The PDK used here is ASAP7 with modified .lib files: the timing, capacitance and power values were changed, while the .lef, .gds and wire RC files are unchanged. All results below are for the modified .lib, and differ from what the original PDK gives.

<file path="config.mk">
export PLATFORM = asap7
export DESIGN_NAME = muldiv_unit
export DESIGN_NICKNAME = d
export VERILOG_FILES = /design/src/rtl/muldiv_pkg.sv /design/src/rtl/muldiv_unit_md_sign_fix.sv /design/src/rtl/muldiv_unit.sv
export SDC_FILE = /design/constraint.sdc
export NUM_CORES = 1
export LEC_CHECK = 0
export ABC_AREA = 0
export ABC_CLOCK_PERIOD_IN_PS = 360
export BC_NLDM_LIB_FILES = /design/modified/asap7sc7p5t_AO_RVT_FF_nldm_211120.lib /design/modified/asap7sc7p5t_INVBUF_RVT_FF_nldm_220122.lib /design/modified/asap7sc7p5t_OA_RVT_FF_nldm_211120.lib /design/modified/asap7sc7p5t_SIMPLE_RVT_FF_nldm_211120.lib /design/modified/asap7sc7p5t_SEQ_RVT_FF_nldm_220123.lib
export BUFFER_PORTS_ARGS = -buffer_cell BUFx4_ASAP7_75t_R
export CAP_MARGIN = 10
export CORE_MARGIN = 1
export CORE_UTILIZATION = 55
export CORNER = BC
export CTS_BUF_LIST = BUFx4_ASAP7_75t_R BUFx8_ASAP7_75t_R
export DETAILED_ROUTE_END_ITERATION = 8
export GPL_TIMING_DRIVEN = 0
export PLACE_DENSITY_LB_ADDON = 0.15
export SETUP_SLACK_MARGIN = 50.0
export SLEW_MARGIN = 20
export SYNTH_ARGS = -nofsm -noshare
export SYNTH_HDL_FRONTEND = slang
export SYNTH_SLANG_ARGS = --single-unit
</file>
<file path="constraint.sdc">
# times in ps, capacitances in fF
create_clock -name clk -period 360 [get_ports clk]
set_clock_uncertainty 10 [all_clocks]
set_input_delay 54 -clock clk [delete_from_list [all_inputs] [get_ports clk]]
set_output_delay 54 -clock clk [all_outputs]
set_load 2 [all_outputs]
</file>
<file path="src/rtl/muldiv_pkg.sv">
// Shared types for the iterative multiply/divide unit.
package muldiv_pkg;

  localparam int unsigned MD_WIDTH = 32;

  typedef enum logic [1:0] {
    MD_MULT  = 2'b00,
    MD_MULTU = 2'b01,
    MD_DIV   = 2'b10,
    MD_DIVU  = 2'b11
  } md_op_t;

  typedef enum logic [1:0] {
    MD_IDLE = 2'b00,
    MD_RUN  = 2'b01,
    MD_FIX  = 2'b10
  } md_state_t;

  function automatic logic md_is_signed(input md_op_t op);
    return (op == MD_MULT) || (op == MD_DIV);
  endfunction

  function automatic logic md_is_div(input md_op_t op);
    return (op == MD_DIV) || (op == MD_DIVU);
  endfunction

endpackage

</file>
<file path="src/rtl/muldiv_unit_md_sign_fix.sv">
// Conditional two's-complement negate of a W-bit value.
module md_sign_fix #(
  parameter int unsigned W = 32
) (
  input  logic [W-1:0] i_val,
  input  logic         i_neg,
  output logic [W-1:0] o_val
);

  assign o_val = i_neg ? (~i_val + W'(1)) : i_val;

endmodule

</file>
<file path="src/rtl/muldiv_unit.sv">
// Iterative MULT/MULTU/DIV/DIVU unit, one bit per cycle, with HI/LO result registers.
module muldiv_unit
  import muldiv_pkg::*;
#(
  parameter int unsigned WIDTH = MD_WIDTH
) (
  input  logic             clk,
  input  logic             reset,
  input  logic             start,
  input  logic [1:0]       op,
  input  logic [WIDTH-1:0] src_a,
  input  logic [WIDTH-1:0] src_b,
  input  logic             abort,
  input  logic             hi_we,
  input  logic             lo_we,
  input  logic [WIDTH-1:0] wdata,
  output logic             busy,
  output logic             done,
  output logic [WIDTH-1:0] hi,
  output logic [WIDTH-1:0] lo
);

  localparam int unsigned CW = (WIDTH > 1) ? $clog2(WIDTH) : 1;

  md_state_t        r_state;
  logic [CW-1:0]    r_count;
  logic             r_is_div;
  logic             r_neg_q;
  logic             r_neg_r;
  logic             r_div0;
  logic             r_done;
  logic [WIDTH-1:0] r_mcand;
  logic [WIDTH-1:0] r_acc;
  logic [WIDTH-1:0] r_shift;
  logic [WIDTH-1:0] r_hi;
  logic [WIDTH-1:0] r_lo;

  md_op_t             w_op;
  logic               w_signed;
  logic               w_neg_a;
  logic               w_neg_b;
  logic [WIDTH-1:0]   w_abs_a;
  logic [WIDTH-1:0]   w_abs_b;
  logic [WIDTH:0]     w_sum;
  logic [WIDTH:0]     w_rem_sh;
  logic [WIDTH:0]     w_diff;
  logic [2*WIDTH-1:0] w_prod;
  logic [WIDTH-1:0]   w_quot;
  logic [WIDTH-1:0]   w_rem;

  assign w_op     = md_op_t'(op);
  assign w_signed = md_is_signed(w_op);
  assign w_neg_a  = w_signed & src_a[WIDTH-1];
  assign w_neg_b  = w_signed & src_b[WIDTH-1];

  md_sign_fix #(.W(WIDTH)) u_abs_a (.i_val(src_a), .i_neg(w_neg_a), .o_val(w_abs_a));
  md_sign_fix #(.W(WIDTH)) u_abs_b (.i_val(src_b), .i_neg(w_neg_b), .o_val(w_abs_b));

  // Shift-add step: {acc,mplier} >> 1 after conditionally adding the multiplicand.
  assign w_sum    = {1'b0, r_acc} + {1'b0, r_mcand & {WIDTH{r_shift[0]}}};
  // Restoring step: top bit of the difference is the borrow.
  assign w_rem_sh = {r_acc, r_shift[WIDTH-1]};
  assign w_diff   = w_rem_sh - {1'b0, r_mcand};

  md_sign_fix #(.W(2*WIDTH)) u_fix_prod (.i_val({r_acc, r_shift}), .i_neg(r_neg_q), .o_val(w_prod));
  md_sign_fix #(.W(WIDTH))   u_fix_quot (.i_val(r_shift), .i_neg(r_neg_q), .o_val(w_quot));
  md_sign_fix #(.W(WIDTH))   u_fix_rem  (.i_val(r_acc), .i_neg(r_neg_r), .o_val(w_rem));

  always_ff @(posedge clk or negedge reset) begin
    if (!reset) begin
      r_state  <= MD_IDLE;
      r_count  <= '0;
      r_is_div <= 1'b0;
      r_neg_q  <= 1'b0;
      r_neg_r  <= 1'b0;
      r_div0   <= 1'b0;
      r_done   <= 1'b0;
      r_mcand  <= '0;
      r_acc    <= '0;
      r_shift  <= '0;
      r_hi     <= '0;
      r_lo     <= '0;
    end else begin
      r_done <= 1'b0;
      // MTHI/MTLO land only while idle, even alongside abort or start.
      if (r_state == MD_IDLE) begin
        if (hi_we) r_hi <= wdata;
        if (lo_we) r_lo <= wdata;
      end
      if (abort) begin
        r_state <= MD_IDLE;
      end else begin
        case (r_state)
          MD_IDLE: begin
            if (start) begin
              r_is_div <= md_is_div(w_op);
              r_neg_q  <= w_neg_a ^ w_neg_b;
              r_neg_r  <= w_neg_a;
              r_div0   <= (src_b == '0);
              r_mcand  <= md_is_div(w_op) ? w_abs_b : w_abs_a;
              r_shift  <= md_is_div(w_op) ? w_abs_a : w_abs_b;
              r_acc    <= '0;
              r_count  <= '0;
              r_state  <= MD_RUN;
            end
          end
          MD_RUN: begin
            if (r_is_div) begin
              r_acc   <= w_diff[WIDTH] ? w_rem_sh[WIDTH-1:0] : w_diff[WIDTH-1:0];
              r_shift <= {r_shift[WIDTH-2:0], ~w_diff[WIDTH]};
            end else begin
              r_acc   <= w_sum[WIDTH:1];
              r_shift <= {w_sum[0], r_shift[WIDTH-1:1]};
            end
            r_count <= r_count + CW'(1);
            if (r_count == CW'(WIDTH - 1)) r_state <= MD_FIX;
          end
          MD_FIX: begin
            if (r_is_div) begin
              r_lo <= r_div0 ? '1 : w_quot;
              r_hi <= w_rem;
            end else begin
              r_hi <= w_prod[2*WIDTH-1:WIDTH];
              r_lo <= w_prod[WIDTH-1:0];
            end
            r_done  <= 1'b1;
            r_state <= MD_IDLE;
          end
          default: r_state <= MD_IDLE;
        endcase
      end
    end
  end

  assign busy = (r_state != MD_IDLE);
  assign done = r_done;
  assign hi   = r_hi;
  assign lo   = r_lo;

endmodule

</file>
<file path="asap7_excerpts/config.mk">
# Excerpt of asap7/config.mk
# A value set with ?= is a default, which the design's own settings replace.
export DONT_USE_CELLS          = *x1p*_ASAP7* *xp*_ASAP7*
export DONT_USE_CELLS          += SDF* ICG*
export IO_PLACER_H             ?= M4
export IO_PLACER_V             ?= M5
export PLACE_DENSITY ?= 0.60
export MIN_ROUTING_LAYER       ?= M2
export MIN_CLK_ROUTING_LAYER   ?= M4
export MAX_ROUTING_LAYER       ?= M7
</file>
<file path="asap7_excerpts/tech.lef">
# Excerpt of asap7/lef/asap7_tech_1x_201209.lef
LAYER M1
  TYPE ROUTING ;
  DIRECTION VERTICAL ;
  PITCH 0.036 ;
  WIDTH 0.018 ;
END M1
LAYER M2
  TYPE ROUTING ;
  DIRECTION HORIZONTAL ;
  WIDTH 0.018 ;
  PITCH 0.045 0.036 ;
END M2
LAYER M3
  TYPE ROUTING ;
  DIRECTION VERTICAL ;
  PITCH 0.036 ;
  WIDTH 0.018 ;
END M3
LAYER M4
  TYPE ROUTING ;
  DIRECTION HORIZONTAL ;
  PITCH 0.048 ;
  WIDTH 0.024 ;
END M4
LAYER M5
  TYPE ROUTING ;
  DIRECTION VERTICAL ;
  PITCH 0.048 ;
  WIDTH 0.024 ;
END M5
LAYER M6
  TYPE ROUTING ;
  DIRECTION HORIZONTAL ;
  PITCH 0.064 ;
  WIDTH 0.032 ;
END M6
LAYER M7
  TYPE ROUTING ;
  DIRECTION VERTICAL ;
  PITCH 0.064 ;
  WIDTH 0.032 ;
  TYPE ROUTING ;
  DIRECTION VERTICAL ;
END M7
# Excerpt of asap7/lef/asap7sc7p5t_28_R_1x_220121a.lef
SITE asap7sc7p5t
  CLASS CORE ;
  SIZE 0.054 BY 0.270 ;
END asap7sc7p5t
</file>
<file path="asap7_excerpts/setRC.tcl">
# Excerpt of asap7/setRC.tcl
# kohm/um and fF/um, for estimates until the routed wires are extracted.
set_layer_rc -layer M2 -resistance 4.62311E-02 -capacitance 1.84542E-01
set_layer_rc -layer M3 -resistance 3.63251E-02 -capacitance 1.53955E-01
set_layer_rc -layer M4 -resistance 2.03083E-02 -capacitance 1.89434E-01
set_layer_rc -layer M5 -resistance 1.93005E-02 -capacitance 1.71593E-01
set_layer_rc -layer M6 -resistance 1.18619E-02 -capacitance 1.76146E-01
set_layer_rc -layer M7 -resistance 1.25311E-02 -capacitance 1.47030E-01
set_wire_rc -signal -resistance 3.23151E-02 -capacitance 1.73323E-01
set_wire_rc -clock -resistance 5.13971E-02 -capacitance 1.44549E-01
</file>
<file path="asap7_excerpts/modified/cells.lib">
/* modified .lib (not the original values) */
/* Excerpt of the modified library that the flow read. It holds, for a selection of cell families,
   the type with the most instances after synthesis of run 1. It also covers part of the worst setup
   path after synthesis of run 1. Some of that path's arcs have their delay table, with only the
   index points near the path's slews and loads. Of an arc's conditions, only those that set its
   delay on the path are kept. Further tables are examples, with their first few index points only.
   Units and nominal conditions, the same in each file, are given once. Everything else is left out.
   */
/* /design/modified/asap7sc7p5t_AO_RVT_FF_nldm_211120.lib (modified) */
library (asap7sc7p5t_AO_RVT_FF_nldm_211120) {
  delay_model : table_lookup;
  capacitive_load_unit (1,ff);
  leakage_power_unit : "1pW";
  time_unit : "1ps";
  voltage_unit : "1V";
  nom_voltage : 0.77;
  lu_table_template (delay_template_7x7_x1) {
    variable_1 : input_net_transition;
    variable_2 : total_output_net_capacitance;
  }
  power_lut_template (power_template_7x7_x1) {
    variable_1 : input_transition_time;
    variable_2 : total_output_net_capacitance;
  }
  cell (AO21x1_ASAP7_75t_R) {
    area : 0.08748;
    leakage_power () {
      value : 47.5688;
    }
    pin (Y) {
      direction : output;
      function : "(A1 * A2) + (B)";
      max_capacitance : 46.08;
      timing () {
        related_pin : "A1";
        timing_sense : positive_unate;
        timing_type : combinational;
        cell_rise (delay_template_7x7_x1) {
          index_1 ("10, 20");
          index_2 ("1.44, 2.88");
          values ( \
            "11.4371, 14.442", \
            "12.5414, 15.5783" \
          );
        }
      }
      internal_power () {
        related_pin : "B";
        when : "(!A1 * !A2)";
        rise_power (power_template_7x7_x1) {
          index_1 ("5, 10");
          index_2 ("0.72, 1.44");
          values ( \
            "0.142002, 0.148682", \
            "0.135183, 0.140681" \
          );
        }
      }
    }
    pin (A1) {
      direction : input;
      capacitance : 0.496006;
      rise_capacitance : 0.496006;
      fall_capacitance : 0.489278;
    }
    pin (A2) {
      direction : input;
      capacitance : 0.507338;
      rise_capacitance : 0.507338;
      fall_capacitance : 0.507201;
    }
    pin (B) {
      direction : input;
      capacitance : 0.50757;
      rise_capacitance : 0.501454;
      fall_capacitance : 0.50757;
    }
  }
}
/* /design/modified/asap7sc7p5t_INVBUF_RVT_FF_nldm_220122.lib (modified) */
library (asap7sc7p5t_INVBUF_RVT_FF_nldm_211120) {
  lu_table_template (delay_template_7x7_x1) {
    variable_1 : input_net_transition;
    variable_2 : total_output_net_capacitance;
  }
  cell (BUFx2_ASAP7_75t_R) {
    area : 0.0729;
    leakage_power () {
      value : 48.708;
    }
    pin (Y) {
      direction : output;
      function : "A";
      max_capacitance : 92.16;
      timing () {
        related_pin : "A";
        timing_sense : positive_unate;
        timing_type : combinational;
        cell_rise (delay_template_7x7_x1) {
          index_1 ("5, 10, 20");
          index_2 ("2.88, 5.76");
          values ( \
            "14.0856, 17.8996", \
            "15.5142, 19.3305", \
            "18.0422, 21.8489" \
          );
        }
      }
    }
    pin (A) {
      direction : input;
      capacitance : 0.438552;
      rise_capacitance : 0.438552;
      fall_capacitance : 0.438297;
    }
  }
  cell (INVx1_ASAP7_75t_R) {
    area : 0.04374;
    leakage_power () {
      value : 17.2866;
    }
    pin (Y) {
      direction : output;
      function : "!A";
      max_capacitance : 46.08;
      timing () {
        related_pin : "A";
        timing_sense : negative_unate;
        timing_type : combinational;
        cell_rise (delay_template_7x7_x1) {
          index_1 ("5, 10, 20");
          index_2 ("0.72, 1.44");
          values ( \
            "3.86104, 5.32916", \
            "4.9598, 6.57931", \
            "6.51475, 8.66595" \
          );
        }
      }
    }
    pin (A) {
      direction : input;
      capacitance : 0.64953;
      rise_capacitance : 0.649494;
      fall_capacitance : 0.64953;
    }
  }
}
/* /design/modified/asap7sc7p5t_OA_RVT_FF_nldm_211120.lib (modified) */
library (asap7sc7p5t_OA_RVT_FF_nldm_211120) {
  lu_table_template (delay_template_7x7_x1) {
    variable_1 : input_net_transition;
    variable_2 : total_output_net_capacitance;
  }
  cell (OA21x2_ASAP7_75t_R) {
    area : 0.10206;
    leakage_power () {
      value : 52.0929;
    }
    pin (Y) {
      direction : output;
      function : "(A1 * B) + (A2 * B)";
      max_capacitance : 92.16;
    }
    pin (A1) {
      direction : input;
      capacitance : 0.643091;
      rise_capacitance : 0.634525;
      fall_capacitance : 0.643091;
    }
    pin (A2) {
      direction : input;
      capacitance : 0.67443;
      rise_capacitance : 0.67443;
      fall_capacitance : 0.674358;
    }
    pin (B) {
      direction : input;
      capacitance : 0.661774;
      rise_capacitance : 0.661774;
      fall_capacitance : 0.654422;
    }
  }
  cell (OAI22x1_ASAP7_75t_R) {
    area : 0.1458;
    pin (Y) {
      direction : output;
      function : "(!A1 * !A2) + (!B1 * !B2)";
      max_capacitance : 46.08;
      timing () {
        related_pin : "B1";
        timing_sense : negative_unate;
        timing_type : combinational;
        when : "(A1 * A2 * !B2)";
        cell_rise (delay_template_7x7_x1) {
          index_1 ("5, 10");
          index_2 ("0.72, 1.44");
          values ( \
            "8.35286, 10.0724", \
            "9.43368, 11.1625" \
          );
        }
      }
    }
    pin (A1) {
      direction : input;
      capacitance : 1.24555;
      rise_capacitance : 1.22854;
      fall_capacitance : 1.24555;
    }
    pin (A2) {
      direction : input;
      capacitance : 1.3886;
      rise_capacitance : 1.3886;
      fall_capacitance : 1.3876;
    }
    pin (B1) {
      direction : input;
      capacitance : 1.14857;
      rise_capacitance : 1.14713;
      fall_capacitance : 1.14857;
    }
    pin (B2) {
      direction : input;
      capacitance : 1.29923;
      rise_capacitance : 1.29923;
      fall_capacitance : 1.28212;
    }
  }
}
/* /design/modified/asap7sc7p5t_SIMPLE_RVT_FF_nldm_211120.lib (modified) */
library (asap7sc7p5t_SIMPLE_RVT_FF_nldm_250407) {
  lu_table_template (delay_template_7x7) {
    variable_1 : input_net_transition;
    variable_2 : total_output_net_capacitance;
  }
  power_lut_template (power_template_7x7) {
    variable_1 : input_transition_time;
    variable_2 : total_output_net_capacitance;
  }
  cell (AND2x2_ASAP7_75t_R) {
    area : 0.08748;
    cell_leakage_power : 45.6947;
    leakage_power () {
      value : 45.6947;
    }
    pin (Y) {
      direction : output;
      function : "(A * B)";
      max_capacitance : 92.16;
    }
    pin (A) {
      direction : input;
      capacitance : 0.412835;
      rise_capacitance : 0.412835;
      fall_capacitance : 0.404592;
    }
    pin (B) {
      direction : input;
      capacitance : 0.421218;
      rise_capacitance : 0.420581;
      fall_capacitance : 0.421218;
    }
  }
  cell (AND3x1_ASAP7_75t_R) {
    area : 0.08748;
    pin (Y) {
      direction : output;
      function : "(A * B * C)";
      max_capacitance : 46.08;
      timing () {
        related_pin : "B";
        timing_sense : positive_unate;
        timing_type : combinational;
        cell_rise (delay_template_7x7) {
          index_1 ("5, 10");
          index_2 ("0.72, 1.44, 2.88");
          values ( \
            "12.2439, 14.1452, 17.3929", \
            "12.9346, 14.8304, 18.0813" \
          );
        }
      }
    }
    pin (A) {
      direction : input;
      capacitance : 0.476925;
      rise_capacitance : 0.476268;
      fall_capacitance : 0.476925;
    }
    pin (B) {
      direction : input;
      capacitance : 0.447086;
      rise_capacitance : 0.447086;
      fall_capacitance : 0.438931;
    }
    pin (C) {
      direction : input;
      capacitance : 0.471154;
      rise_capacitance : 0.471154;
      fall_capacitance : 0.462439;
    }
  }
  cell (FAx1_ASAP7_75t_R) {
    area : 0.20412;
    pin (CON) {
      direction : output;
      function : "(!A * !B) + (!A * !CI) + (!B * !CI)";
      max_capacitance : 46.08;
      timing () {
        related_pin : "B";
        timing_sense : negative_unate;
        timing_type : combinational;
        when : "(!A * CI)";
        cell_rise (delay_template_7x7) {
          index_1 ("5, 10, 20");
          index_2 ("1.44, 2.88");
          values ( \
            "14.1136, 19.7229", \
            "15.1555, 20.8074", \
            "17.3675, 23.0601" \
          );
        }
      }
    }
    pin (SN) {
      direction : output;
      function : "(A * B * !CI) + (A * !B * CI) + (!A * B * CI) + (!A * !B * !CI)";
      max_capacitance : 46.08;
    }
    pin (A) {
      direction : input;
      capacitance : 2.10458;
      rise_capacitance : 2.10458;
      fall_capacitance : 2.10264;
    }
    pin (B) {
      direction : input;
      capacitance : 2.30924;
      rise_capacitance : 2.30587;
      fall_capacitance : 2.30924;
    }
    pin (CI) {
      direction : input;
      capacitance : 1.70083;
      rise_capacitance : 1.69851;
      fall_capacitance : 1.70083;
    }
  }
  cell (MAJx2_ASAP7_75t_R) {
    area : 0.13122;
    cell_leakage_power : 78.106;
    leakage_power () {
      value : 78.106;
    }
    pin (Y) {
      direction : output;
      function : "(A * B) + (A * C) + (B * C)";
      max_capacitance : 92.16;
    }
    pin (A) {
      direction : input;
      capacitance : 0.679892;
      rise_capacitance : 0.679892;
      fall_capacitance : 0.679576;
    }
    pin (B) {
      direction : input;
      capacitance : 1.28822;
      rise_capacitance : 1.27684;
      fall_capacitance : 1.28822;
    }
    pin (C) {
      direction : input;
      capacitance : 1.10937;
      rise_capacitance : 1.10675;
      fall_capacitance : 1.10937;
    }
  }
  cell (NAND2x1_ASAP7_75t_R) {
    area : 0.08748;
    cell_leakage_power : 55.4973;
    leakage_power () {
      value : 55.4973;
    }
    pin (Y) {
      direction : output;
      function : "(!A) + (!B)";
      max_capacitance : 46.08;
      timing () {
        related_pin : "A";
        timing_sense : negative_unate;
        timing_type : combinational;
        cell_rise (delay_template_7x7) {
          index_1 ("5, 10, 20");
          index_2 ("0.72, 1.44");
          values ( \
            "9.53858, 12.0014", \
            "11.5546, 14.0321", \
            "15.122, 18.0698" \
          );
        }
      }
    }
    pin (A) {
      direction : input;
      capacitance : 0.927923;
      rise_capacitance : 0.927923;
      fall_capacitance : 0.898967;
    }
    pin (B) {
      direction : input;
      capacitance : 0.929273;
      rise_capacitance : 0.927888;
      fall_capacitance : 0.929273;
    }
  }
  cell (NOR2x1_ASAP7_75t_R) {
    area : 0.08748;
    cell_leakage_power : 36.6983;
    leakage_power () {
      value : 36.6983;
    }
    pin (Y) {
      direction : output;
      function : "(!A * !B)";
      max_capacitance : 46.08;
      timing () {
        related_pin : "A";
        timing_sense : negative_unate;
        timing_type : combinational;
        cell_rise (delay_template_7x7) {
          index_1 ("5, 10, 20");
          index_2 ("0.72, 1.44, 2.88");
          values ( \
            "7.00172, 8.95111, 12.7639", \
            "8.25938, 10.271, 14.1028", \
            "9.87965, 12.278, 16.5358" \
          );
        }
      }
    }
    pin (A) {
      direction : input;
      capacitance : 0.936918;
      rise_capacitance : 0.905365;
      fall_capacitance : 0.936918;
    }
    pin (B) {
      direction : input;
      capacitance : 0.949603;
      rise_capacitance : 0.949603;
      fall_capacitance : 0.947918;
    }
  }
  cell (OR2x2_ASAP7_75t_R) {
    area : 0.08748;
    cell_leakage_power : 70.4873;
    leakage_power () {
      value : 70.4873;
    }
    pin (Y) {
      direction : output;
      function : "(A) + (B)";
      max_capacitance : 92.16;
    }
    pin (A) {
      direction : input;
      capacitance : 0.442072;
      rise_capacitance : 0.432363;
      fall_capacitance : 0.442072;
    }
    pin (B) {
      direction : input;
      capacitance : 0.440472;
      rise_capacitance : 0.440472;
      fall_capacitance : 0.440033;
    }
  }
  cell (OR4x1_ASAP7_75t_R) {
    area : 0.10206;
    pin (Y) {
      direction : output;
      function : "(A) + (B) + (C) + (D)";
      max_capacitance : 46.08;
      timing () {
        related_pin : "B";
        timing_sense : positive_unate;
        timing_type : combinational;
        cell_rise (delay_template_7x7) {
          index_1 ("5, 10, 20");
          index_2 ("0.72, 1.44");
          values ( \
            "10.8943, 13.0455", \
            "12.4348, 14.5826", \
            "14.6993, 16.877" \
          );
        }
      }
    }
    pin (A) {
      direction : input;
      capacitance : 0.505836;
      rise_capacitance : 0.505836;
      fall_capacitance : 0.504643;
    }
    pin (B) {
      direction : input;
      capacitance : 0.472507;
      rise_capacitance : 0.463651;
      fall_capacitance : 0.472507;
    }
    pin (C) {
      direction : input;
      capacitance : 0.471497;
      rise_capacitance : 0.461743;
      fall_capacitance : 0.471497;
    }
    pin (D) {
      direction : input;
      capacitance : 0.485441;
      rise_capacitance : 0.474836;
      fall_capacitance : 0.485441;
    }
  }
  cell (TIEHIx1_ASAP7_75t_R) {
    area : 0.04374;
    cell_leakage_power : 0.371884;
    leakage_power () {
      value : 0.371884;
    }
    pin (H) {
      direction : output;
      function : "1";
    }
  }
  cell (XNOR2x2_ASAP7_75t_R) {
    area : 0.16038;
    cell_leakage_power : 86.4444;
    leakage_power () {
      value : 86.4444;
    }
    pin (Y) {
      direction : output;
      function : "(A * B) + (!A * !B)";
      max_capacitance : 92.16;
      timing () {
        related_pin : "A";
        timing_sense : non_unate;
        timing_type : combinational;
        cell_rise (delay_template_7x7) {
          index_1 ("5, 10, 20");
          index_2 ("1.44, 2.88, 5.76");
          values ( \
            "14.9294, 16.5619, 19.4929", \
            "15.7613, 17.3977, 20.3257", \
            "17.2173, 18.8516, 21.7872" \
          );
        }
      }
      internal_power () {
        related_pin : "B";
        rise_power (power_template_7x7) {
          index_1 ("5, 10, 20");
          index_2 ("1.44, 2.88, 5.76");
          values ( \
            "1.65283, 1.67891, 1.70105", \
            "1.63704, 1.66156, 1.68505", \
            "1.62746, 1.65248, 1.67619" \
          );
        }
      }
    }
    pin (A) {
      direction : input;
      capacitance : 1.11471;
      rise_capacitance : 1.1081;
      fall_capacitance : 1.11471;
    }
    pin (B) {
      direction : input;
      capacitance : 1.04477;
      rise_capacitance : 1.04477;
      fall_capacitance : 0.945764;
    }
  }
}
/* /design/modified/asap7sc7p5t_SEQ_RVT_FF_nldm_220123.lib (modified) */
library (asap7sc7p5t_SEQ_RVT_FF_nldm_220123) {
  lu_table_template (delay_template_7x7) {
    variable_1 : input_net_transition;
    variable_2 : total_output_net_capacitance;
  }
  power_lut_template (passive_power_template_7x1) {
    variable_1 : input_transition_time;
  }
  cell (DFFASRHQNx1_ASAP7_75t_R) {
    area : 0.37908;
    leakage_power () {
      value : 131.563;
    }
    pin (QN) {
      direction : output;
      function : "IQN";
      max_capacitance : 46.08;
      timing () {
        related_pin : "CLK";
        timing_sense : non_unate;
        timing_type : rising_edge;
        cell_fall (delay_template_7x7) {
          index_1 ("5, 10");
          index_2 ("0.72, 1.44");
          values ( \
            "39.8094, 44.0804", \
            "41.4795, 45.7559" \
          );
        }
      }
    }
    pin (CLK) {
      direction : input;
      capacitance : 0.477994;
      rise_capacitance : 0.477994;
      fall_capacitance : 0.47781;
      internal_power () {
        when : "(!D * !RESETN * !SETN * !QN)";
        rise_power (passive_power_template_7x1) {
          index_1 ("5, 10");
          values ( \
            "0.37464, 0.369219" \
          );
        }
      }
    }
    pin (D) {
      direction : input;
      capacitance : 0.592258;
      rise_capacitance : 0.592258;
      fall_capacitance : 0.589485;
    }
    pin (RESETN) {
      direction : input;
      capacitance : 0.762764;
      rise_capacitance : 0.762764;
      fall_capacitance : 0.760288;
    }
    pin (SETN) {
      direction : input;
      capacitance : 1.10624;
      rise_capacitance : 1.104;
      fall_capacitance : 1.10624;
    }
    ff (IQN,IQNN) {
      clear : "!SETN";
      clocked_on : "CLK";
      next_state : "!D";
      preset : "!RESETN";
    }
  }
}
</file>
(results with the modified .lib)
Word level (Yosys, flattened, before mapping)
Cells that the tools add are included.
Cells by class
  add/sub/neg operators: 8
  mux-type cells: 33
  equal/unequal tests: 8
  bitwise logic cells: 11
  reduce and logical (&&, ||, !) cells: 10
Operators by type and width (count)
  32-bit 2-to-1 mux: 22
  32-bit by 1-bit adder with 32-bit output (second input constant): 4
  32-bit NOT: 4
  32-bit one-hot mux with 2 select lines: 2
  64-bit by 1-bit adder with 64-bit output (second input constant): 1
  64-bit 2-to-1 mux: 1
  64-bit NOT: 1
  32-bit by 32-bit adder with 33-bit output: 1
  33-bit by 32-bit subtractor with 33-bit output: 1
  32-bit AND: 1
  32-bit zero test: 1
  5-bit one-hot mux with 2 select lines: 1
  2-bit equality test (second input constant): 3
  2-bit 2-to-1 mux: 3
  3-bit inequality test (second input constant): 2
  3-bit AND reduction: 2
  5-bit by 1-bit adder with 5-bit output (second input constant): 1
  5-bit equality test (second input constant): 1
  5-bit 2-to-1 mux: 1
  2-bit zero test: 2
  2-bit one-hot mux with 2 select lines: 1
  2-bit nonzero test: 2
  1-bit AND: 2
  2-bit by 1-bit equality test with 1-bit output (second input constant): 1
  other kinds (6): 9
Word-level totals
  input bits: 104
  register bits: 172

Longest topological paths before layout
Gate-level depths: netlist of run 1.
  depth in word-level cells: 7
  gate-level depth with buffers: 20
  mapped depth without buffers: 13

Cells and area by module
From an unflattened synthesis of run 1, not the netlist that was laid out.
Second synthesis, totals
  cell total of the unflattened synthesis: 2699
  area total of the unflattened synthesis: 330.164 um^2
By module, submodules not included
  muldiv_unit: times used 1, area an instance 246.927 um^2, cells an instance 2003
  md_sign_fix (u_abs_a ...): times used 4, area an instance 13.618 um^2, cells an instance 111
  md_sign_fix (u_fix_prod): times used 1, area an instance 28.766 um^2, cells an instance 252

Least setup slack after synthesis of run 1
No wires, ideal clock.
  kind: reg-to-reg
  start point: register r_shift[0]
  end point: register r_acc[31]
  arrival time: 377.5 ps
  data required time: 333.3 ps
  path buffers: 7
  setup time: 16.7 ps
  period minus slack after synthesis: 404.2 ps
  cell stages (with the launch flop): 20
  slack: -44.2 ps
  cells stage by stage: DFFASRHQNx1 -> BUFx2 -> BUFx2 -> BUFx2 -> BUFx2 -> BUFx2 -> OR3x1 -> BUFx2 -> FAx1 -> OA211x2 -> OR4x1 -> AND3x1 -> AO221x1 -> AO21x1 -> AO32x1 -> BUFx2 -> AOI221x1 -> OR4x1 -> OA21x2 -> OAI22x1
On the way
  longest elaborated chain between the ends: 4
Ends and longest elaborated chain
  from (decl): RTL line muldiv_unit.sv:34  | logic [WIDTH-1:0] r_shift;
  from (signal assigned): RTL line muldiv_unit.sv:101  | r_shift <= md_is_div(w_op) ? w_abs_a : w_abs_b;
  from (signal assigned): RTL line muldiv_unit.sv:110  | r_shift <= {r_shift[WIDTH-2:0], ~w_diff[WIDTH]};
  from (signal assigned): RTL line muldiv_unit.sv:113  | r_shift <= {w_sum[0], r_shift[WIDTH-1:1]};
  32-bit AND: RTL line muldiv_unit.sv:60  | assign w_sum = {1'b0, r_acc} + {1'b0, r_mcand & {WIDTH{r_shift[0]}}};
  32-bit by 32-bit adder with 33-bit output: RTL line muldiv_unit.sv:60
  32-bit 2-to-1 mux: RTL line muldiv_unit.sv:108  | if (r_is_div) begin
  32-bit one-hot mux with 2 select lines: RTL line muldiv_unit.sv:93  | case (r_state)
  to (signal assigned): RTL line muldiv_unit.sv:109  | r_acc <= w_diff[WIDTH] ? w_rem_sh[WIDTH-1:0] : w_diff[WIDTH-1:0];
  to (signal assigned): RTL line muldiv_unit.sv:112  | r_acc <= w_sum[WIDTH:1];
  to (decl): RTL line muldiv_unit.sv:33  | logic [WIDTH-1:0] r_acc;
No other way between the ends.
A chain may end at the register's enable or synchronous reset.

Worst setup path in the final report of run 1
  start point: register r_shift[0]
  end point: register r_acc[29]
Same word-level chain as after synthesis.

Cells and area after synthesis of run 1, for the excerpt's cell types
Cells by type
  AO21x1: count 268, area 23.445 um^2
  XNOR2x2: count 222, area 35.604 um^2
  BUFx2: count 198, area 14.434 um^2
  DFFASRHQNx1: count 172, area 65.202 um^2
  AND2x2: count 172, area 15.047 um^2
  INVx1: count 169, area 7.392 um^2
  NAND2x1: count 123, area 10.760 um^2
  OA21x2: count 122, area 12.451 um^2
  NOR2x1: count 110, area 9.623 um^2
  OR2x2: count 71, area 6.211 um^2
  AND3x1: count 67, area 5.861 um^2
  MAJx2: count 31, area 4.068 um^2
  OR4x1: count 8, area 0.816 um^2
  OAI22x1: count 7, area 1.021 um^2
  FAx1: count 2, area 0.408 um^2
  TIEHIx1: count 1, area 0.044 um^2
  other types (27): count 516, area 65.362 um^2
  all cells: count 2259, area 277.749 um^2

Slew, load and delay along the worst setup path after synthesis of run 1
No wires, ideal clock.
Launch
  kind: reg-to-reg
  launch clock arrival: 0.0 ps
Arcs
  DFFASRHQNx1: timing arc CLK to QN, transitions rise to fall, input transition 0.0 ps, fanout 1, load capacitance 0.44 fF, arc delay 36.5 ps, output arrival 36.5 ps
  BUFx2: timing arc A to Y, transitions fall to fall, input transition 13.7 ps, fanout 10, load capacitance 7.65 fF, arc delay 22.7 ps, output arrival 59.2 ps
  BUFx2: timing arc A to Y, transitions fall to fall, input transition 20.4 ps, fanout 10, load capacitance 6.29 fF, arc delay 23.2 ps, output arrival 82.4 ps
  BUFx2: timing arc A to Y, transitions fall to fall, input transition 17.4 ps, fanout 10, load capacitance 7.67 fF, arc delay 23.9 ps, output arrival 106.2 ps
  BUFx2: timing arc A to Y, transitions fall to fall, input transition 20.4 ps, fanout 10, load capacitance 9.05 fF, arc delay 26.2 ps, output arrival 132.5 ps
  BUFx2: timing arc A to Y, transitions fall to fall, input transition 23.6 ps, fanout 10, load capacitance 8.00 fF, arc delay 25.8 ps, output arrival 158.3 ps
  OR3x1: timing arc C to Y, transitions fall to fall, input transition 21.3 ps, fanout 1, load capacitance 0.44 fF, arc delay 22.1 ps, output arrival 180.4 ps
  BUFx2: timing arc A to Y, transitions fall to fall, input transition 7.5 ps, fanout 2, load capacitance 2.80 fF, arc delay 15.2 ps, output arrival 195.6 ps
  FAx1: timing arc B to CON, transitions fall to rise, input transition 9.5 ps, fanout 4, load capacitance 2.48 fF, arc delay 19.2 ps, output arrival 214.7 ps
  OA211x2: timing arc A2 to Y, transitions rise to rise, input transition 35.7 ps, fanout 2, load capacitance 1.70 fF, arc delay 24.6 ps, output arrival 239.3 ps
  OR4x1: timing arc B to Y, transitions rise to rise, input transition 10.5 ps, fanout 1, load capacitance 0.45 fF, arc delay 11.7 ps, output arrival 251.0 ps
  AND3x1: timing arc B to Y, transitions rise to rise, input transition 5.8 ps, fanout 2, load capacitance 0.90 fF, arc delay 12.8 ps, output arrival 263.9 ps
  AO221x1: timing arc B1 to Y, transitions rise to rise, input transition 7.4 ps, fanout 2, load capacitance 1.45 fF, arc delay 15.0 ps, output arrival 278.8 ps
  AO21x1: timing arc A1 to Y, transitions rise to rise, input transition 10.3 ps, fanout 2, load capacitance 1.53 fF, arc delay 11.7 ps, output arrival 290.5 ps
  AO32x1: timing arc A3 to Y, transitions rise to rise, input transition 9.1 ps, fanout 1, load capacitance 0.44 fF, arc delay 12.4 ps, output arrival 302.8 ps
  BUFx2: timing arc A to Y, transitions rise to rise, input transition 6.2 ps, fanout 5, load capacitance 3.73 fF, arc delay 15.6 ps, output arrival 318.4 ps
  AOI221x1: timing arc B2 to Y, transitions rise to fall, input transition 13.1 ps, fanout 2, load capacitance 1.50 fF, arc delay 11.0 ps, output arrival 329.4 ps
  OR4x1: timing arc B to Y, transitions fall to fall, input transition 18.5 ps, fanout 1, load capacitance 0.65 fF, arc delay 27.0 ps, output arrival 356.5 ps
  OA21x2: timing arc B to Y, transitions fall to fall, input transition 9.9 ps, fanout 1, load capacitance 1.15 fF, arc delay 12.6 ps, output arrival 369.0 ps
  OAI22x1: timing arc B1 to Y, transitions fall to rise, input transition 7.0 ps, fanout 1, load capacitance 0.59 fF, arc delay 8.5 ps, output arrival 377.5 ps
End of the path
  arrival time: 377.5 ps
  data required time: 333.3 ps
  slack: -44.2 ps

(results with the modified .lib)
==> results of run 1 <==
==> cell families (layout without fill, tap and decap cells) <==
family / count (synthesis) / in the layout / synth area share, %
AND/OR/NAND/NOR: 678 / 679 / 22.0
flip-flops: 172 / 172 / 23.5
adder cells (fa/ha/maj): 33 / 33 / 1.61
XOR/XNOR: 271 / 271 / 15.6
other: 1 / 172 / 0.0157
AO/OA/AOI/OAI: 732 / 732 / 29.2
buffers and inverters: 372 / 640 / 8.06
==> routing by layer <==
layer	vias to the layer above	GRT usage, %	wire (um)
M7	-	0.274	16
M6	4	0.200	12
M5	7	3.38	199
M4	184	4.64	1310
M3	2288	33.7	4090
M2	13153	38.9	2760
M1	8477	-	-
==> final cells by class <==
cell class | instances | share of cell area (%)
inverters | 169 | 2.30
multi-input cells | 1715 | 59.1
plain buffers | 203 | 5.27
tie cells | 172 | 2.32
clock buffers | 18 | 0.949
repair buffers | 237 | 7.54
well taps | 164 | 1.47
flip-flops and latches | 172 | 20.1
clock inverters | 13 | 0.899
==> critical path, delay by kind of cell, from the launching register on <==
family	cells	cell delay [ps]
buffers and inverters	9	116
AO/OA/AOI/OAI	7	94
AND/OR/NAND/NOR	3	45
flip-flops	1	44
XOR/XNOR	1	16
adder cells (fa/ha/maj)	1	13
==> cell usage after synthesis, types with 37 or more instances <==
cell type / count
AO21x1: 268
XNOR2x2: 222
BUFx2: 198
AND2x2: 172
DFFASRHQNx1: 172
INVx1: 169
NAND2x1: 123
OA21x2: 122
OA211x2: 118
NOR2x1: 110
OR2x2: 71
OR3x1: 68
AND3x1: 67
AOI21x1: 51
XOR2x2: 49
AO32x1: 37
==> path summary, 6_finish.rpt <==
| kind | start | slack (ps) | depth (start not counted) | end |
|---|---|---|---|---|
| min | reset | 15 | 2 | r_shift[8] |
| min reg2reg | r_count[2] | 36 | 1 | r_count[2] |
| min in group clk | wdata[19] | 18 | 4 | lo[19] |
| max in group asynchronous | reset | 235 | 3 | r_acc[24] |
| max | r_shift[0] | -0.8 | 21 | r_acc[29] |
| max reg2reg | r_shift[0] | -0.8 | 21 | r_acc[29] |
==> sequential cells by signal (all words and copies together) (netlist names) <==
signal	flops
r_count	5
r_mcand	32
r_shift	32
lo	32
hi	32
r_acc	32
done	1
r_is_div	1
r_neg_q	1
r_neg_r	1
r_state	2
r_div0	1
==> stage by stage <==
stage | cells | util [%] | worst slack, ps
2_1_floorplan | 2430 | - | 12.7
3_3_place_gp | 2761 | 62.1 | -31.7
3_5_place_dp | 2764 | 62.3 | -32.7
4_1_cts | 2821 | 64.2 | -0.173
5_1_grt | 2863 | 65.4 | -7.91
6_report | 2863 | 65.4 | -0.837
==> timing repair <==
action / 4_1_cts / 5_1_grt
endpoints found under the setup margin: 59 / 46
setup buffers: 25 / 41
gates cloned: 1 / 1
pin swaps: 24 / 49
resized for setup: 32 / 40
==> power breakdown <==
| part | switching, mW | leakage, nW | internal (mW) |
|---|---|---|---|
| Clock | 0.307 | 2.13 | 0.299 |
| Combinational | 1.92 | 106 | 2.69 |
| Sequential | 0.105 | 13.9 | 0.950 |
==> metrics.txt, run 1 <==
status complete, but fails checks; failing checks setup timing; ys async rst share 100%; Hold/Removal Path Class input port to asynchronous set/reset pin; top post-synthesis cells by area DFFASRHQNx1 (23%), XNOR2x2 (13%), AO21x1 (8.4%), AND2x2 (5.4%), BUFx2 (5.2%); synth warn 1; Die Y 24.5 um; synthesized area 278 um2; Pre-antenna DRT Iters 6; Cells after Synth 2259; Root Driver BUFx8; critical path's most frequent cell BUFx12f; Cell Pwr Density 19300 nW/um2; Area Growth Syn to Fin 16.7%; WL per Instance 2.93 um; Final WS setup -0.837 ps; nets 2793; mean number of vias per cell 8.42; Detailed Route Iter0 Violations 676; initial cell density of the core 56.0%; Tmin final 361 ps; commonest non-fill, non-tap cell in the layout AO21x1; Antenna Cells 0; # IOs 170; first-pass GRT wire length 12.1 mm; critical path fanouts, max 5; Worst-Skew Late Latency 49 ps; synth unique cells 43; total CTS buffers 17; largest net degree at the start of global routing 72; Final setup viols 1; most frequent cells in the layout AO21x1 (262), XNOR2x2 (222), DFFASRHQNx1 (172), TIEHIx1 (172); Core ar. 496 um2; RSZ-0062 raised after global routing yes; Fillers 2727; die span in x 24.5 um; Min Hold Slack 15.3 ps; Clock Tree Buf Depth 2; clock-pin slew on the worst setup and hold paths 14 ps; Fin Setup TNS -0.837 ps; crit path kind flip-flop to flip-flop; Synth Area per Inst 0.123 um2; share of layout cells above drive strength 1 48.6%; num rows 82; multi-input logic area 192 um2; Critical-path top delay cell DFFASRHQNx1; CTS tree done; crit-path max cell delay 44 ps; kind of end point of the critical path flip-flop; Required @ worst endpoint 382 ps; Final GP Congestion 0.642; # clock sinks 172; die area 599 um2; Tot GR Track Use 16.6%; largest area contributor in the netlist DFFASRHQNx1; CP Cell Sequence BUFx6f > BUFx12f > BUFx12f > BUFx12f > BUFx12f > OR3x1 > BUFx3 > FAx1 > BUFx3 > OA211x2 > OR4x1 > AND3x1 > AO221x1 > AO21x1 > AO32x1 > BUFx6f > AOI221x1 > BUFx3 > XOR2x2 > AO32x1 > AO21x1; Peak Freq 2770 MHz; fin area 324 um2; max-cap violation count 0; CP startpoint kind flip-flop; Worst VDD drop 0.00812 V; #FFs+latches synth 172; Max Slew Vio Count 0; final worst-path cycle share 100%; final hold vios 0; total gr overflow 0; Detail Placement HPWL 6.66 mm; Slew @ Worst Pin 176 ps; CP arrival 382 ps; Leak 122 nW; CTS H-tree lvls 4; area share of the largest cell type after synthesis 23.5%; Main synth FF type DFFASRHQNx1; DR DRC count 0; vias in the first global route 20311; hold buffers post-CTS 0; FF+latch area 65.2 um2; sequential fraction of the synthesis area 23.5%; port bufs 167; via count 24113; Final Power 6.27 mW; drt total wl 8.39 mm; Max-slew headroom 45.1%; area post-placement 309 um2; antenna-violating nets left 0
Power figures use the tool's default switching activity.
==> inputs of run 2 (changes only) <==
--- a/config.mk
+++ b/config.mk
@@ -5,7 +5,7 @@
 export SDC_FILE = /design/constraint.sdc
 export NUM_CORES = 1
 export LEC_CHECK = 0
-export ABC_AREA = 0
+export ABC_AREA = 1
 export ABC_CLOCK_PERIOD_IN_PS = 360
 export BC_NLDM_LIB_FILES = /design/modified/asap7sc7p5t_AO_RVT_FF_nldm_211120.lib /design/modified/asap7sc7p5t_INVBUF_RVT_FF_nldm_220122.lib /design/modified/asap7sc7p5t_OA_RVT_FF_nldm_211120.lib /design/modified/asap7sc7p5t_SIMPLE_RVT_FF_nldm_211120.lib /design/modified/asap7sc7p5t_SEQ_RVT_FF_nldm_220123.lib
 export BUFFER_PORTS_ARGS = -buffer_cell BUFx4_ASAP7_75t_R
(results with the modified .lib)
==> run 2 against run 1 <==
Highest routed layer is now M6; area after synthesis up 11%; non-clock buffer count decreased by 86; critical endpoint is now r_acc[5]; worst hold slack lost 12 ps; the run now ends clean.
==> metrics.txt, run 2 <==
synth unique cells 41; die span in x 25.7 um; final hold vios 0; Antenna Cells 0; die area 660 um2; kind of end point of the critical path flip-flop; synth warn 1; clock-pin slew on the worst setup and hold paths 15 ps; Final WS setup 56.4 ps; #FFs+latches synth 172; area share of the largest cell type after synthesis 21.1%; DR DRC count 0; largest area contributor in the netlist DFFASRHQNx1; CTS H-tree lvls 4; top cells by count, synth INVx1 (492), AOI21x1 (361), NOR2x1 (243); area post-placement 339 um2; Max Slew Vio Count 0; crit path buf inv count 4; Slew @ Worst Pin 171 ps; Detailed Route Iter0 Violations 636; CP top delay family compound AO/OA/AOI/OAI gates; total CTS buffers 17; Synth Area per Inst 0.112 um2; RSZ-0062 raised after global routing no; WL per Instance 2.76 um; Die Y 25.7 um; Area Growth Syn to Fin 11.9%; Fillers 3204; vias in the first global route 22937; crit-path max cell delay 43 ps; drt total wl 9.14 mm; CP startpoint kind flip-flop; final worst-path cycle share 84.3%; # clock sinks 172; antenna-violating nets left 0; CP Cell Sequence BUFx3 > INVx1 > NOR2x2 > FAx1 > NAND2x1 > AOI22x1 > AOI21x1 > OAI21x1 > AOI21x1 > XOR2x2 > BUFx6f > NAND2x1 > NAND2x1 > AOI22x1 > INVx2; fin area 346 um2; mean number of vias per cell 7.91; critical path's most frequent cell NAND2x1; Cells after Synth 2761; top post-synthesis cells by area DFFASRHQNx1 (21%), AOI21x1 (14%), XOR2x2 (7.8%), INVx1 (7.0%), NOR2x1 (6.9%); Hold/Removal Path Class input port to asynchronous set/reset pin; Worst-Skew Late Latency 48 ps; synthesized area 309 um2; status finished clean; top-count cell post-synth INVx1; commonest non-fill, non-tap cell in the layout INVx1; nets 3229; Tot GR Track Use 16.4%; CP arrival 324 ps; Leak 117 nW; via count 26184; Pre-antenna DRT Iters 4; # IOs 170; ys async rst share 100%; Final setup viols 0; first-pass GRT wire length 13.4 mm; share of layout cells above drive strength 1 33.2%; Worst VDD drop 0.00582 V; Required @ worst endpoint 381 ps; Core ar. 556 um2; most frequent cells in the layout INVx1 (492), AOI21x1 (361), NOR2x1 (242), OA21x2 (208), AND2x2 (205); Detail Placement HPWL 7.85 mm; initial cell density of the core 55.6%; Root Driver BUFx8; critical path fanouts, max 10; port bufs 167; Max-slew headroom 46.5%; sequential fraction of the synthesis area 21.1%; Critical-path top delay cell DFFASRHQNx1; CTS tree done; Final GP Congestion 0.679; Fin Setup TNS 0 ps; crit path kind flip-flop to flip-flop; largest net degree at the start of global routing 74; num rows 87; Clock Tree Buf Depth 2; Peak Freq 3290 MHz; total gr overflow 0; Tmin final 304 ps; Cell Pwr Density 17300 nW/um2; Main synth FF type DFFASRHQNx1; pre-CTS WS 59.6 ps; max-cap violation count 0
run 2: worst register-to-register path, delay by kind of cell, from the launching register on:
kind | cells | stage delay, ps
compound gates | 5 | 64
xor+xnor | 1 | 27
fa+ha+maj | 1 | 22
buf+inv | 4 | 58
flops | 1 | 43
simple gates | 4 | 64
run 2: path summary, 6_finish.rpt:
kind                              from        end  slack (ps)  depth (start not counted)
setup / recovery           r_shift[31]   r_acc[5]          56                         15
min in group clk              wdata[2]      lo[2]          11                          3
setup reg to reg           r_shift[31]   r_acc[5]          56                         15
hold / removal                   reset  r_acc[31]           3                          1
hold reg to reg                 hi[30]     hi[30]          33                          3
max in group asynchronous        reset      lo[9]         241                          2
run 2: cells by family after synthesis:
logic type      after synthesis  synth area share [%]
other cells                   1                0.0142
fa+ha+maj                    12                 0.557
compound gates              887                  33.0
simple gates                796                  22.8
flops                       172                  21.1
xor+xnor                    197                  10.3
buf+inv                     696                  12.2
run 2: metrics by stage:
step,util [%],hold slack [ps],std cells,total power [mW]
global placement,60.9,31.9,3273,5.27
floorplan,-,25.6,2932,4.59
global route,62.2,2.82,3310,6.11
finish,62.2,3.28,3310,5.97
detailed placement,61.0,32.7,3275,5.30
CTS,62.1,5.32,3307,5.90
run 2: layer usage:
layer	GRT usage (%)	wire, um	up-vias
M1	-	-	9428
M2	38.4	3170	14299
M3	33.6	4490	2210
M4	4.23	1210	242
M5	3.44	269	5
M6	0.0753	5	0
M7	0.0253	0	-
run 2: power by group:
part	total (mW)	internal (mW)	switching, mW
Combinational	4.36	2.05	2.31
Clock	0.601	0.298	0.302
Sequential	1.00	0.890	0.111
run 2: repair_timing:
item | CTS | global route
hold buffers | 0 | 0
setup buffers | 0 | 3
resized for setup | 0 | 2
endpoints found under the setup margin | 0 | 7
run 2: area by class of cell:
| type | instances | area (um2) | area share (%) |
|---|---|---|---|
| Multi-Input combinational cell | 1892 | 206 | 59.6 |
| Sequential cell | 172 | 65.2 | 18.9 |
| Inverter | 514 | 22.9 | 6.62 |
| Timing Repair Buffer | 172 | 17.9 | 5.19 |
| Buffer | 182 | 14.7 | 4.25 |
| Tie cell | 172 | 7.52 | 2.18 |
| Tap cell | 174 | 5.07 | 1.47 |
| Clock inverter | 14 | 3.15 | 0.911 |
| Clock buffer | 18 | 3.08 | 0.890 |
==> inputs of run 3 (changes only) <==
--- a/config.mk
+++ b/config.mk
@@ -6,7 +6,7 @@
 export NUM_CORES = 1
 export LEC_CHECK = 0
 export ABC_AREA = 1
-export ABC_CLOCK_PERIOD_IN_PS = 360
+export ABC_CLOCK_PERIOD_IN_PS = 280
 export BC_NLDM_LIB_FILES = /design/modified/asap7sc7p5t_AO_RVT_FF_nldm_211120.lib /design/modified/asap7sc7p5t_INVBUF_RVT_FF_nldm_220122.lib /design/modified/asap7sc7p5t_OA_RVT_FF_nldm_211120.lib /design/modified/asap7sc7p5t_SIMPLE_RVT_FF_nldm_211120.lib /design/modified/asap7sc7p5t_SEQ_RVT_FF_nldm_220123.lib
 export BUFFER_PORTS_ARGS = -buffer_cell BUFx4_ASAP7_75t_R
 export CAP_MARGIN = 10
==> constraint.sdc (replaced) <==
# times in ps, capacitances in fF
create_clock -name clk -period 280 [get_ports clk]
set_clock_uncertainty 10 [all_clocks]
set_input_delay 42 -clock clk [delete_from_list [all_inputs] [get_ports clk]]
set_output_delay 42 -clock clk [all_outputs]
set_load 2 [all_outputs]
(results with the modified .lib)
==> run 3 against run 2 <==
Count of clock-buffer cells in the layout unchanged; flip-flop and latch count unchanged; register-to-register slack got worse by 42 ps; sequential power increased by 26%; sequential share of layout area decreased by 0.61 points; utilization increased by 2.1 points; largest cell class unchanged; final area increased by 3.3%; first-iteration DRC count decreased by 5.8%.
==> metrics.txt, run 3 (synthesis gave the netlist of run 2 again) <==
CTS H-tree lvls 4; area post-placement 340 um2; fin area 357 um2; commonest non-fill, non-tap cell in the layout INVx1; via count 26655; Max-slew headroom 52.8%; Worst VDD drop 0.00717 V; DR DRC count 0; initial cell density of the core 55.6%; # clock sinks 172; die area 660 um2; Final Util 64.3%; Area Growth Syn to Fin 15.7%; Sw Ratio 44.3%; final worst-path cycle share 94.7%; Pre-antenna DRT Iters 5; clock-pin slew on the worst setup and hold paths 15 ps; max-cap violation count 0; Die Y 25.7 um; Detail Placement HPWL 7.87 mm; kind of end point of the critical path flip-flop; Clock power frac 9.5%; Final GP Congestion 0.680; hold path endpoint hi[5]; nets 3311; Leak 124 nW; Hold/Removal Path Class input port to flip-flop; Final setup viols 0; WL per Instance 2.76 um; # IOs 170; Flop pwr share 15.3%; total gr overflow 0; antenna-violating nets left 0; FF+latch area 65.2 um2; Peak Freq 3770 MHz; share of layout cells above drive strength 1 36.1%; most frequent cells in the layout INVx1 (486), AOI21x1 (361), NOR2x1 (239), OA21x2 (208), AND2x2 (202); Detailed Route Iter0 Violations 599; Antenna Cells 0; Tot GR Track Use 16.8%; critical path fanouts, max 9; CP startpoint kind flip-flop; Max Slew Vio Count 0; Required @ worst endpoint 299 ps; status finished clean; reg2reg start r_acc[4]; Core ar. 556 um2; largest net degree at the start of global routing 63; mean number of vias per cell 7.86; multi-input logic area 208 um2; Int Power 4.58 mW; num rows 87; CP arrival 285 ps; Tmin final 265 ps; crit path kind flip-flop to flip-flop; RSZ-0062 raised after global routing yes; Psw 3.65 mW; drt total wl 9.37 mm; WHS Path Cells 4; port bufs 167; final hold vios 0; Slew @ Worst Pin 151 ps; Cell Pwr Density 23100 nW/um2; Comb power frac 75.2%; total CTS buffers 17; die span in x 25.7 um; Clock Tree Buf Depth 2; Worst-Skew Late Latency 49 ps; Fillers 3090; FF-to-FF path depth 14; hold_sp wdata[5]; first-pass GRT wire length 13.6 mm; vias in the first global route 23405; CTS tree done; reg2reg end r_acc[17]; reg2reg setup slack 15 ps; Root Driver BUFx8
## run 3: cell count changes in the layout (fill, tap and decap cells not counted), sizes merged
cell     delta
BUF        +82
CKINVDC     -2
INV         +1
## run 3: per-stage QoR
stage / setup slack (ps) / instances / hold WS [ps] / total power [mW] / TNS [ps]
2_1_floorplan: 37.0 / 2932 / 13.6 / 5.93 / 0
3_3_place_gp: -4.85 / 3273 / 32.1 / 6.80 / -29.9
3_5_place_dp: -7.84 / 3276 / 32.8 / 6.84 / -58.4
4_1_cts: 17.4 / 3367 / 0.487 / 8.01 / 0
5_1_grt: 8.99 / 3391 / 0.169 / 8.43 / 0
6_report: 14.9 / 3391 / 3.27 / 8.23 / 0
## run 3: cell type report
type                    count  share of cell area [%]
inverters                 514                    6.44
multi-input cells        1892                    58.3
repair buffers            254                    7.35
plain buffers             182                    4.45
flip-flops and latches    172                    18.3
clock inverters            13                   0.739
clock buffers              18                   0.882
tie cells                 172                    2.11
well taps                 174                    1.42
## run 3: how the worst max path moves through the flow
| stage | slack [ps] | startpoint | to | cells past startpoint |
|---|---|---|---|---|
| finish | 15 | r_acc[4] | r_acc[17] | 14 |
| global placement | -5 | r_mcand[0] | r_acc[26] | 12 |
| floorplan | 37 | r_mcand[0] | r_acc[12] | 13 |
| global route | 9 | r_shift[31] | r_acc[17] | 15 |
| CTS | 17 | r_shift[31] | r_acc[7] | 15 |
| detailed placement | -8 | r_mcand[0] | r_acc[11] | 13 |
## run 3: power groups by stage
stage / clock network (mW) / registers, mW / logic (mW)
4_1_cts: 0.779 / 1.26 / 5.97
6_report: 0.779 / 1.26 / 6.19
2_1_floorplan: 0 / 1.27 / 4.66
3_5_place_dp: 0 / 1.30 / 5.54
3_3_place_gp: 0 / 1.31 / 5.49
5_1_grt: 0.811 / 1.27 / 6.36
## run 3: repair_timing
| item | 4_1_cts | 5_1_grt |
|---|---|---|
| setup endpoints to repair | 51 | 68 |
| cloned | 3 | 0 |
| hold buffers | 7 | 0 |
| hold endpoints to repair | 15 | 0 |
| gates resized for setup | 48 | 27 |
| setup buffers | 50 | 24 |
| pin swaps | 37 | 35 |
## run 3: routing by layer
metal | GRT usage [%] | wire [um] | up-vias
M1 | - | - | 9590
M2 | 38.6 | 3120 | 14520
M3 | 34.1 | 4550 | 2233
M4 | 4.67 | 1350 | 302
M5 | 4.23 | 332 | 6
M6 | 0.179 | 1 | 4
M7 | 0.168 | 7 | -
## run 3: worst max-delay path, stage by stage, from the launching register on
cell	delay [ps]
DFFASRHQNx1	50
INVx2	15
NAND2x1	21
AOI21x1	14
AOI21x1	8
INVx1	5
AOI21x1	10
OAI21x1	11
AOI21x1	13
XOR2x2	23
BUFx6f	17
BUFx12f	12
NAND2x2	10
AOI22x1	7
OAI21x1	10
